**config.mk**
```make
export PLATFORM = ihp-sg13g2
export DESIGN_NAME = alut_age_scan14
export DESIGN_NICKNAME = d
export VERILOG_FILES = /design/src/rtl/alut_pkg14.sv /design/src/rtl/alut_age_cmp14.sv /design/src/rtl/alut_age_scan14.sv
export SDC_FILE = /design/constraint.sdc
export NUM_CORES = 1
export LEC_CHECK = 0
export BUFFER_PORTS_ARGS = -buffer_cell sg13g2_buf_2
export CORE_ASPECT_RATIO = 1.2
export CORE_UTILIZATION = 40
export DETAILED_ROUTE_END_ITERATION = 8
export GPL_ROUTABILITY_DRIVEN = 0
export PLACE_DENSITY = 0.6
export SLEW_MARGIN = 20
export SYNTH_ARGS = -nofsm -noshare
export SYNTH_HDL_FRONTEND = slang
export SYNTH_SLANG_ARGS = --single-unit
export TNS_END_PERCENT = 20
```
**constraint.sdc**
```tcl
create_clock -name pclk14 -period 5.3 [get_ports pclk14]
set_input_delay 1.59 -clock pclk14 [delete_from_list [all_inputs] [get_ports pclk14]]
set_output_delay 1.59 -clock pclk14 [all_outputs]
set_load 0.01 [all_outputs]
```
**src/rtl/alut_pkg14.sv**
```systemverilog
`default_nettype none
// ============================================================================
// Package  : alut_pkg14
// Desc     : Shared constants for the ALUT age-scan block: entry field
//            positions, FSM state encodings and default dimensions.
// Revision : 1.0 - initial release
// ============================================================================
package alut_pkg14;

  // Default dimensions of the ALUT memory and timestamps
  localparam int DW_DEF = 83;
  localparam int DD_DEF = 256;
  localparam int AW_DEF = 8;
  localparam int TW_DEF = 32;

  // Entry field layout
  localparam int VALID_BIT = 82;
  localparam int TS_HI     = 81;
  localparam int TS_LO     = 50;
  localparam int PORT_HI   = 49;
  localparam int PORT_LO   = 48;
  localparam int MAC_HI    = 47;

  // Sweep FSM encodings
  localparam logic [2:0] ST_IDLE  = 3'd0;
  localparam logic [2:0] ST_READ  = 3'd1;
  localparam logic [2:0] ST_CHECK = 3'd2;
  localparam logic [2:0] ST_WRITE = 3'd3;
  localparam logic [2:0] ST_DONE  = 3'd4;

  // Structured view of one ALUT entry
  typedef struct packed {
    logic        valid;
    logic [31:0] ts;
    logic [1:0]  port;
    logic [47:0] mac;
  } alut_entry14_t;

endpackage : alut_pkg14
`default_nettype wire

```
**src/rtl/alut_age_cmp14.sv**
```systemverilog
`default_nettype none
// ============================================================================
// Module   : alut_age_cmp14
// Desc     : Combinational staleness test for one ALUT entry. The elapsed
//            time is taken modulo 2^TW so a wrapped free-running clock still
//            yields the correct age.
// Revision : 1.0 - initial release
// ============================================================================
module alut_age_cmp14
  import alut_pkg14::*;
#(
  parameter int TW = TW_DEF
) (
  input  logic [TW-1:0] curr_time,
  input  logic [TW-1:0] timestamp,
  input  logic [TW-1:0] limit,
  input  logic          valid,
  output logic          stale
);

  logic [TW-1:0] elapsed;

  // Unsigned subtraction wraps naturally; a zero limit disables ageing
  always_comb begin
    elapsed = curr_time - timestamp;
    stale   = valid & (limit != '0) & (elapsed > limit);
  end

endmodule : alut_age_cmp14
`default_nettype wire

```
**src/rtl/alut_age_scan14.sv**
```systemverilog
`default_nettype none
// ============================================================================
// Module   : alut_age_scan14
// Desc     : Age-checker port sequencer for the dual-port ALUT memory.
//            Sweeps every entry, invalidates valid entries older than the
//            age limit, and always yields to a same-address write from the
//            address-checker port.
// Revision : 1.0 - initial release
// ============================================================================
module alut_age_scan14
  import alut_pkg14::*;
#(
  parameter int DW = DW_DEF,
  parameter int DD = DD_DEF,
  parameter int AW = AW_DEF,
  parameter int TW = TW_DEF
) (
  input  logic          pclk14,
  input  logic          n_p_reset14,
  input  logic          scan_en14,
  input  logic          scan_start14,
  input  logic [TW-1:0] curr_time14,
  input  logic [TW-1:0] age_limit14,
  input  logic [AW-1:0] mem_addr_add14,
  input  logic          mem_write_add14,
  input  logic [DW-1:0] mem_read_data_age14,
  output logic [AW-1:0] mem_addr_age14,
  output logic          mem_write_age14,
  output logic [DW-1:0] mem_write_data_age14,
  output logic          scan_busy14,
  output logic          scan_done14,
  output logic          aged_evt14,
  output logic [AW:0]   aged_cnt14
);

  logic [2:0]    state_q,     state_d;
  logic [AW-1:0] scan_addr_q, scan_addr_d;
  logic          conflict_q,  conflict_d;
  logic [AW:0]   run_cnt_q,   run_cnt_d;
  logic [AW:0]   aged_cnt_q,  aged_cnt_d;
  logic [DW-1:0] word_q,      word_d;

  logic          add_hit;
  logic          last_entry;
  logic          stale;
  logic          write_ok;
  logic          advance;

  // Address-checker port is writing the entry currently being aged
  assign add_hit    = mem_write_add14 & (mem_addr_add14 == scan_addr_q);
  assign last_entry = (scan_addr_q == AW'(DD - 1));

  // An invalidating write survives only if no add-path write hits it
  assign write_ok   = (state_q == ST_WRITE) & ~add_hit;

  // Staleness of the word returned by the memory during CHECK
  alut_age_cmp14 #(
    .TW (TW)
  ) u_cmp (
    .curr_time (curr_time14),
    .timestamp (mem_read_data_age14[TS_HI:TS_LO]),
    .limit     (age_limit14),
    .valid     (mem_read_data_age14[VALID_BIT]),
    .stale     (stale)
  );

  // Next-state logic: sweep sequencing, conflict tracking and counting
  always_comb begin
    state_d     = state_q;
    scan_addr_d = scan_addr_q;
    conflict_d  = conflict_q;
    run_cnt_d   = run_cnt_q;
    aged_cnt_d  = aged_cnt_q;
    word_d      = word_q;
    advance     = 1'b0;

    case (state_q)
      ST_IDLE: begin
        if (scan_start14 & scan_en14) begin
          state_d     = ST_READ;
          scan_addr_d = '0;
          run_cnt_d   = '0;
          conflict_d  = 1'b0;
        end
      end
      ST_READ: begin
        conflict_d = conflict_q | add_hit;
        state_d    = ST_CHECK;
      end
      ST_CHECK: begin
        // A collision in this very cycle must also veto the write
        word_d     = mem_read_data_age14;
        conflict_d = conflict_q | add_hit;
        if (stale & ~(conflict_q | add_hit)) begin
          state_d = ST_WRITE;
        end else begin
          advance = 1'b1;
        end
      end
      ST_WRITE: begin
        if (write_ok) begin
          run_cnt_d = run_cnt_q + (AW + 1)'(1);
        end
        advance = 1'b1;
      end
      ST_DONE: begin
        aged_cnt_d = run_cnt_q;
        state_d    = ST_IDLE;
      end
      default: begin
        state_d = ST_IDLE;
      end
    endcase

    // Entry boundary: finish, abort on disable, or step to the next entry
    if (advance) begin
      if (last_entry) begin
        state_d = ST_DONE;
      end else if (!scan_en14) begin
        state_d = ST_IDLE;
      end else begin
        state_d     = ST_READ;
        scan_addr_d = scan_addr_q + AW'(1);
        conflict_d  = 1'b0;
      end
    end
  end

  // State registers with asynchronous active-low reset
  always_ff @(posedge pclk14 or negedge n_p_reset14) begin
    if (!n_p_reset14) begin
      state_q     <= ST_IDLE;
      scan_addr_q <= '0;
      conflict_q  <= 1'b0;
      run_cnt_q   <= '0;
      aged_cnt_q  <= '0;
      word_q      <= '0;
    end else begin
      state_q     <= state_d;
      scan_addr_q <= scan_addr_d;
      conflict_q  <= conflict_d;
      run_cnt_q   <= run_cnt_d;
      aged_cnt_q  <= aged_cnt_d;
      word_q      <= word_d;
    end
  end

  // Memory-port outputs decoded from the current state
  always_comb begin
    mem_addr_age14       = '0;
    mem_write_age14      = 1'b0;
    mem_write_data_age14 = '0;
    aged_evt14           = 1'b0;
    case (state_q)
      ST_READ, ST_CHECK: begin
        mem_addr_age14 = scan_addr_q;
      end
      ST_WRITE: begin
        mem_addr_age14                  = scan_addr_q;
        mem_write_data_age14            = word_q;
        mem_write_data_age14[VALID_BIT] = 1'b0;
        mem_write_age14                 = write_ok;
        aged_evt14                      = write_ok;
      end
      default: begin
      end
    endcase
  end

  assign scan_busy14 = (state_q != ST_IDLE);
  assign scan_done14 = (state_q == ST_DONE);
  assign aged_cnt14  = aged_cnt_q;

endmodule : alut_age_scan14
`default_nettype wire

```
==> results of run 1 <==
==> through the flow <==
stage / cells / power [mW]
after floorplan: 1192 / 2.726
after global placement: 1426 / 3.144
after detailed placement: 1426 / 3.157
after CTS: 1443 / 3.877
after global routing: 1443 / 4.070
final: 1443 / 3.847
==> report_power, final <==
part	switching [mW]	internal, mW
Sequential	0.141	1.67
Combinational	0.635	0.695
Clock	0.252	0.453
==> registers in the layout, summed over array words and instances, names as in the netlist <==
name,cells
aged_cnt14,9
word_q,82
conflict_q,1
scan_addr_q,8
run_cnt_q,9
state_q,3
==> cells by family after synthesis <==
| family | after synthesis | synth area share |
|---|---|---|
| muxes | 109 | 0.1189 |
| DFF | 112 | 0.3296 |
| AOI/OAI and AO/OA | 199 | 0.1248 |
| buffers and inverters | 134 | 0.05885 |
| xor gates and xnor gates | 61 | 0.05318 |
| and+or+nand+nor | 576 | 0.3143 |
| other | 1 | 0.0004359 |
==> worst max path at each step <==
stage | end | slack [ns]
2_1_floorplan | scan_addr_q[3] | 1.07
3_3_place_gp | scan_addr_q[2] | 0.47
3_5_place_dp | scan_addr_q[1] | 0.36
4_1_cts | scan_addr_q[1] | 0.68
5_1_grt | scan_addr_q[5] | 0.40
6_report | scan_addr_q[5] | 0.60
==> critical path: cells and delay by family <==
family          cells  cell delay (ns)
compound gates      5             1.01
xor+xnor            1             0.12
buf+inv             2             0.33
mux                 1             0.21
simple gates        8             1.62
==> cells in the final DEF (no fill, tap or decap), types with 9 or more instances in the layout <==
cell / instances
buf_1: 56
nor3_1: 44
and3_1: 15
and2_1: 121
dfrbpq_1: 112
mux2_1: 108
or3_1: 9
nand4_1: 19
nand2_1: 83
a22oi_1: 12
a221oi_1: 28
xor2_1: 23
and4_1: 9
nand3_1: 34
a21o_1: 27
o21ai_1: 71
buf_16: 16
nor4_1: 26
inv_1: 50
nor2b_1: 43
nor2_1: 74
nand2b_1: 66
buf_2: 262
xnor2_1: 38
a21oi_1: 61
or2_1: 18
==> final cells by class <==
cell class,instances,area [um^2],area share
inverter,50,272.2,0.01398
timing repair buffer,318,2783,0.1429
sequential,112,5487,0.2817
tie,1,7.258,0.0003727
multi-input combinational,945,10180,0.5225
clock buffer,17,749.3,0.03848
==> routing by layer <==
| layer | part of all wire | up-vias | track usage | wire [um] |
|---|---|---|---|---|
| Metal1 | - | 4682 | - | - |
| Metal3 | 0.47 | 140 | 0.1562 | 19410 |
| Metal2 | 0.51 | 4194 | 0.2275 | 20990 |
| Metal4 | 0.017 | 0 | 0 | 695 |
| Metal5 | 0 | - | 0 | 0 |
==> reports/results.tsv, run 1 <==
metric	value	unit
Place WS	0.3565	ns
IO Port Bufs	262	
hold slack	0.2821	ns
Crit Path Category	input pin to flip-flop	
synthesized cell area	16650	um^2
setup violators final	0	
post-cts hold buffer count	0	
First-pass DRT Iterations	5	
number of fill cells	2517	
GR Util All Layers	0.09428	
Starting Density	0.4088	
initial antenna violation count	0	
Die ar.	57190	um^2
vias in the first global route	9245	
Critical Path RT	5.48	ns
tap cells	0	
hold path depth	2	
Synth Instances	1192	
crit share post-route	0.8874	
Worst Tran Pin Value	0.4827	ns
Power Density	197.6	nW/um^2
io pins	264	
via count	9016	
first-pass GRT wire length	62.46	mm
Total Wirelength	41.10	mm
Area growth syn-to-layout	16.97	%
yosys warns	1	
most common cell in the netlist	and2_1	
Reg2Reg Depth	12	
fin util	0.4782	
DR iter-0 viols	492	
Avg Synthesized Cell Area	13.97	um^2
count of final hold-check violations	0	
Hold Path Class	flip-flop to flip-flop	
Clk pin slew, worst setup/hold paths	0.03	ns
Final WS setup	0.5967	ns
sequential area share after synthesis	0.3296	
Synth Net Count	1352	
library cells used by synthesis	34	
nets	1605	
Area after DPL	18720	um^2
TritonCTS clock tree	built	
Chip Height	258.5	um
ANT nets after route	0	
Post-synth top cells	121 x and2_1, 112 x dfrbpq_1, 108 x mux2_1	
Reg-to-Reg Start	scan_addr_q[0]	
clock sinks	112	
Rows	58	
post-route cell area	19470	um^2
WL/cell	28.48	um
Num CTS Buffers	17	
Hold Startpoint	aged_cnt14[3]	
root buffer cell	buf_8	
slowest cell on the critical path	a221oi_1	
CTS resizes	0	
CP Launch Type	input pin	
FF+latch count, synth	112	
Synth area leaders	dfrbpq_1 33%, mux2_1 12%, and2_1 6.6%	
Synth area leader	dfrbpq_1	
GR Overflow Total	0	
ANT cells	0	
violated checks	max-fanout violations	
FF-to-FF setup slack	3.25	ns
largest net degree at the start of global routing	17	
worst path cell trace	buf_2, nor2b_1, nand2b_1, nor4_1, a221oi_1, and4_1, nor4_1, xnor2_1, nor4_1, nand4_1, nor4_1, a22oi_1, a21o_1, a221oi_1, buf_1, mux2_1, o21ai_1	
Worst R2R End	scan_addr_q[5]	
RSZ-0062 raised after global routing	false	
fmax	212.6	MHz
Slew HR	0.8075	
CTS Buffer Depth	2	
outcome	complete, but fails checks	
P_leak	1426	nW
Post-CTS Setup Bufs	0	
CP peak stage delay	0.38	ns
top cell type's share of synthesized area	0.3296	
via density per instance	6.248	
Worst EP arrival	4.88	ns
critical path fanouts, max	7	
post-DP HPWL	34.67	mm
Slew Limit Fails	0	
core area	40730	um^2
max-fanout violation count	1	
Worst Hold End	aged_cnt14[3]	
maxcap violations	0	
worst-skew pair later-pin latency	0.31	ns
most used cell, CP	nor4_1	
fraction of layout cells with a size suffix above 1	0.1961	
Die Wd	221.2	um
minimum clock period	4.703	ns
TNS Setup	0	ns
prevailing post-synth register cell	dfrbpq_1	
CTS H-tree depth	4	
critical path launch point	curr_time14[10]	
clk_skew	0.02278	ns
DRC	0	
CP Capture Type	flip-flop	
VDD IR-drop max	0.004072	V
Power figures use the tool's default switching activity.
==> run 2, diff against run 1 <==
--- a/config.mk
+++ b/config.mk
@@ -7,6 +7,7 @@
 export LEC_CHECK = 0
 export BUFFER_PORTS_ARGS = -buffer_cell sg13g2_buf_2
 export CORE_ASPECT_RATIO = 1.2
+export CORE_MARGIN = 24
 export CORE_UTILIZATION = 40
 export DETAILED_ROUTE_END_ITERATION = 8
 export GPL_ROUTABILITY_DRIVEN = 0
==> reports/results.tsv, run 2 (synthesis results as in run 1) <==
metric	value	unit
clk_skew	0.02066	ns
wl on Metal2	21.04	mm
largest net degree at the start of global routing	17	
Critical Path RT	5.46	ns
root buffer cell	buf_8	
fraction of layout cells with a size suffix above 1	0.1967	
TNS Setup	0	ns
CP Capture Type	flip-flop	
Die ar.	63590	um^2
P_leak	1432	nW
CTS H-tree depth	4	
Place WS	0.5597	ns
initial antenna violation count	0	
Worst EP arrival	4.59	ns
tap cells	0	
Chip Height	271.5	um
post-cts hold buffer count	0	
VDD IR-drop max	0.003485	V
nets	1606	
Biggest register	word_q	
via density per instance	6.248	
io pins	264	
Slew HR	0.8379	
WP buf/inv	2	
clock sinks	112	
Area growth syn-to-layout	17.02	%
WL/cell	29.85	um
crit share post-route	0.8362	
slowest cell on the critical path	a221oi_1	
core area	40830	um^2
DR iter-0 viols	558	
ANT nets after route	0	
Hold Startpoint	aged_cnt14[3]	
vias in the first global route	9238	
Clk pin slew, worst setup/hold paths	0.03	ns
Final WS setup	0.8683	ns
setup violators final	0	
post-DP HPWL	36.62	mm
first-pass GRT wire length	64.64	mm
Total Wirelength	43.10	mm
Hold Path Class	flip-flop to flip-flop	
minimum clock period	4.432	ns
number of fill cells	2519	
CTS Buffer Depth	2	
CTS resizes	0	
Crit Path Category	input pin to flip-flop	
ANT cells	0	
most common cell after layout, fill and taps aside	buf_2	
CP Launch Type	input pin	
Post-CTS Setup Bufs	0	
maxcap violations	0	
Starting Density	0.4077	
TritonCTS clock tree	built	
Num CTS Buffers	17	
critical path fanouts, max	8	
cell family with most CP delay	simple AND/OR/NAND/NOR gates	
worst-skew pair later-pin latency	0.32	ns
worst path cell trace	buf_2, xnor2_1, and3_1, a221oi_1, and3_1, a221oi_1, a21oi_1, mux2_1, nor4_2, nand4_1, nor4_1, a221oi_1, nor3_1, a221oi_1, buf_1, nand2b_1, o21ai_1	
Worst Tran Pin Value	0.4065	ns
commonest non-fill, non-tap cells in the layout	263 x buf_2, 121 x and2_1, 112 x dfrbpq_1, 108 x mux2_1, 83 x nand2_1	
outcome	complete, but fails checks	
DRC	0	
IO Port Bufs	262	
fin util	0.4772	
fmax	225.6	MHz
most used cell, CP	a221oi_1	
Die Wd	234.2	um
critical path launch point	mem_read_data_age14[62]	
max-fanout violation count	1	
CP peak stage delay	0.29	ns
Slew Limit Fails	0	
Power Density	197.5	nW/um^2
GR Util All Layers	0.08864	
violated checks	max-fanout violations	
Metal3 routed WL	20.49	mm
count of final hold-check violations	0	
WL Metal4	1.568	mm
RSZ-0062 raised after global routing	false	
Reg-to-Reg Start	scan_addr_q[1]	
First-pass DRT Iterations	5	
Rows	58	
via count	9022	
max reg flops	82	
GR Overflow Total	0	
## run 2: final cells by class
cell class	count	area, um^2	area share
Sequential cell	112	5487	0.2816
Clock buffer	17	749.3	0.03846
Timing Repair Buffer	319	2792	0.1433
Tie cell	1	7.258	0.0003725
Multi-Input combinational cell	945	10180	0.5223
Inverter	50	272.2	0.01397
## run 2: final timing paths
path | to | slack [ns] | depth (start not counted)
min in group asynchronous | word_q[20] | 1.54 | 1
hold / removal | aged_cnt14[3] | 0.30 | 2
setup / recovery | scan_addr_q[2] | 0.87 | 17
max in group asynchronous | word_q[35] | 2.78 | 5
hold reg to reg | aged_cnt14[3] | 0.30 | 2
setup reg to reg | scan_addr_q[2] | 3.40 | 12
## run 2: routing by layer
layer   part of all wire  GRT usage  vias to the layer above
Metal5          0.000023          0                        -
Metal4             0.036   0.001998                        2
Metal3              0.48     0.1485                      210
Metal2              0.49     0.2105                     4130
Metal1                 -          -                     4680
## run 2: tightest hold or removal path: stages (launching register included)
cell      delay, ns
dfrbpq_1       0.18
nand2_1        0.04
o21ai_1        0.05
## run 2: report_power, final
group          internal [mW]  total [mW]  switching, mW
sequential              1.67        1.80          0.137
clock                  0.453       0.707          0.253
combinational          0.696        1.34          0.642
## run 2: through the flow
stage               power, mW  cells  hold slack [ns]  area (um^2)
floorplan               2.726   1192           0.2731        16650
global placement        3.144   1427           0.2776        18730
detailed placement      3.159   1427           0.2938        18730
CTS                     3.881   1444           0.3019        19480
global route            4.073   1444           0.3227        19480
finish                  3.849   1444           0.3031        19480
==> run 3, diff against run 2 <==
--- a/config.mk
+++ b/config.mk
@@ -11,7 +11,7 @@
 export CORE_UTILIZATION = 40
 export DETAILED_ROUTE_END_ITERATION = 8
 export GPL_ROUTABILITY_DRIVEN = 0
-export PLACE_DENSITY = 0.6
+export PLACE_DENSITY = 0.63
 export SLEW_MARGIN = 20
 export SYNTH_ARGS = -nofsm -noshare
 export SYNTH_HDL_FRONTEND = slang
==> constraint.sdc (replaced) <==
create_clock -name pclk14 -period 3.8 [get_ports pclk14]
set_input_delay 1.14 -clock pclk14 [delete_from_list [all_inputs] [get_ports pclk14]]
set_output_delay 1.14 -clock pclk14 [all_outputs]
set_load 0.01 [all_outputs]
==> reports/results.tsv, run 3 (synthesis results as in run 1) <==
metric	value	unit
outcome	complete, but fails checks	
violated checks	max-fanout violations	
most common cell after layout, fill and taps aside	buf_2	
minimum clock period	3.641	ns
ANT cells	0	
commonest non-fill, non-tap cells in the layout	268 x buf_2, 165 x buf_1, 121 x and2_1, 112 x dfrbpq_1, 108 x mux2_1	
tap cells	0	
initial antenna violation count	0	
TritonCTS clock tree	built	
Starting Density	0.4077	
DRC	0	
Worst R2R End	scan_addr_q[3]	
Chip Height	271.5	um
Num CTS Buffers	17	
Worst EP arrival	3.82	ns
first-pass GRT wire length	65.15	mm
largest net degree at the start of global routing	17	
post-DP HPWL	37.19	mm
DR iter-0 viols	441	
Reg-to-Reg Start	scan_addr_q[0]	
fin util	0.4985	
IO Port Bufs	262	
root buffer cell	buf_8	
Die Wd	234.2	um
via density per instance	6.073	
clock sinks	112	
Total Wirelength	43.78	mm
core area	40830	um^2
hold slack	0.2865	ns
crit share post-route	0.9582	
nets	1721	
Die ar.	63590	um^2
Slew Limit Fails	0	
CTS H-tree depth	4	
fraction of layout cells with a size suffix above 1	0.1867	
GR Overflow Total	0	
Slew HR	0.8535	
via count	9468	
P_leak	1383	nW
io pins	264	
post-cts hold buffer count	0	
vias in the first global route	9511	
Area growth syn-to-layout	22.25	%
Crit Path Category	input pin to flip-flop	
Worst Tran Pin Value	0.3674	ns
CP Capture Type	flip-flop	
CP Launch Type	input pin	
Rows	58	
VDD IR-drop max	0.008274	V
max reg flops	82	
critical path fanouts, max	6	
Power Density	267.2	nW/um^2
CTS Buffer Depth	2	
clk_skew	0.02981	ns
max-fanout violation count	1	
ANT nets after route	0	
GR Util All Layers	0.08935	
Critical Path RT	3.98	ns
worst-skew pair later-pin latency	0.32	ns
Clk pin slew, worst setup/hold paths	0.03	ns
fmax	274.6	MHz
Hold Path Class	flip-flop to flip-flop	
Final Non-Filler Cells	1559	
Hold Startpoint	aged_cnt14[3]	
Cells after DPL	1539	
TNS Setup	0	ns
CP endpoint	scan_addr_q[3]	
First-pass DRT Iterations	5	
Biggest register	word_q	
Power Total	5.438	mW
maxcap violations	0	
count of final hold-check violations	0	
critical path launch point	mem_read_data_age14[54]	
FF-to-FF setup slack	1.94	ns
Reg2Reg Depth	12	
setup violators final	0	
WL/cell	28.08	um
==> run 3: cell count changes in the layout (fill, tap and decap cells not counted) <==
cell    previous run  this run
buf_1             56       165
buf_2            263       268
buf_8              1         2
nor4_1            26        25
nor4_2             1         2
==> run 3: area by class of cell <==
cell class | count | area (um^2)
fillers | 2490 | 20480
multi-input cells | 945 | 10190
flip-flops and latches | 112 | 5487
repair buffers | 434 | 3652
clock buffers | 17 | 749.3
inverters | 50 | 272.2
tie cells | 1 | 7.258
==> run 3: worst min-delay path by stage <==
stage | end | slack (ns) | cells after the start
CTS | state_q[1] | 0.29 | 1
global placement | state_q[1] | 0.27 | 1
floorplan | run_cnt_q[3] | 0.27 | 2
finish | aged_cnt14[3] | 0.29 | 2
global route | state_q[1] | 0.30 | 1
detailed placement | state_q[1] | 0.28 | 1
==> run 3: power by group <==
| group | switching [mW] | internal, mW |
|---|---|---|
| registers | 0.193 | 2.32 |
| logic | 0.920 | 1.02 |
| clock network | 0.351 | 0.632 |
==> run 3: per-stage QoR <==
| step | instance area (um^2) | setup slack [ns] |
|---|---|---|
| floorplan | 16650 | 0.01952 |
| detailed placement | 19570 | -0.1815 |
| global placement | 19570 | -0.1143 |
| global route | 20350 | -0.00007372 |
| finish | 20350 | 0.1589 |
| CTS | 20320 | 0.1265 |
==> run 3: per-layer routing <==
metal   wire length, um  up-vias  global-route usage
Metal5               30        -                   0
Metal4             1264        5           0.0003445
Metal3            20650      199              0.1489
Metal2            21830     4339              0.2148
Metal1                -     4925                   -
==> run 3: worst max-delay path, cell delays in order <==
cell and delay (ns):
buf_2 0.06, nand2b_1 0.15, a221oi_1 0.19, or4_1 0.12
a22oi_1 0.11, buf_1 0.10, a221oi_1 0.27, or4_1 0.17
nand3_1 0.11, buf_1 0.12, or4_2 0.25, a21oi_1 0.10
nor2_1 0.06, a221oi_1 0.15, a21o_1 0.16, a221oi_1 0.08
buf_2 0.12, nand2b_1 0.20, o21ai_1 0.14
==> run 3: repair_timing <==
item,in CTS,in global routing
setup endpoints to repair,0,7
gates resized for setup,0,1
setup buffers,0,3
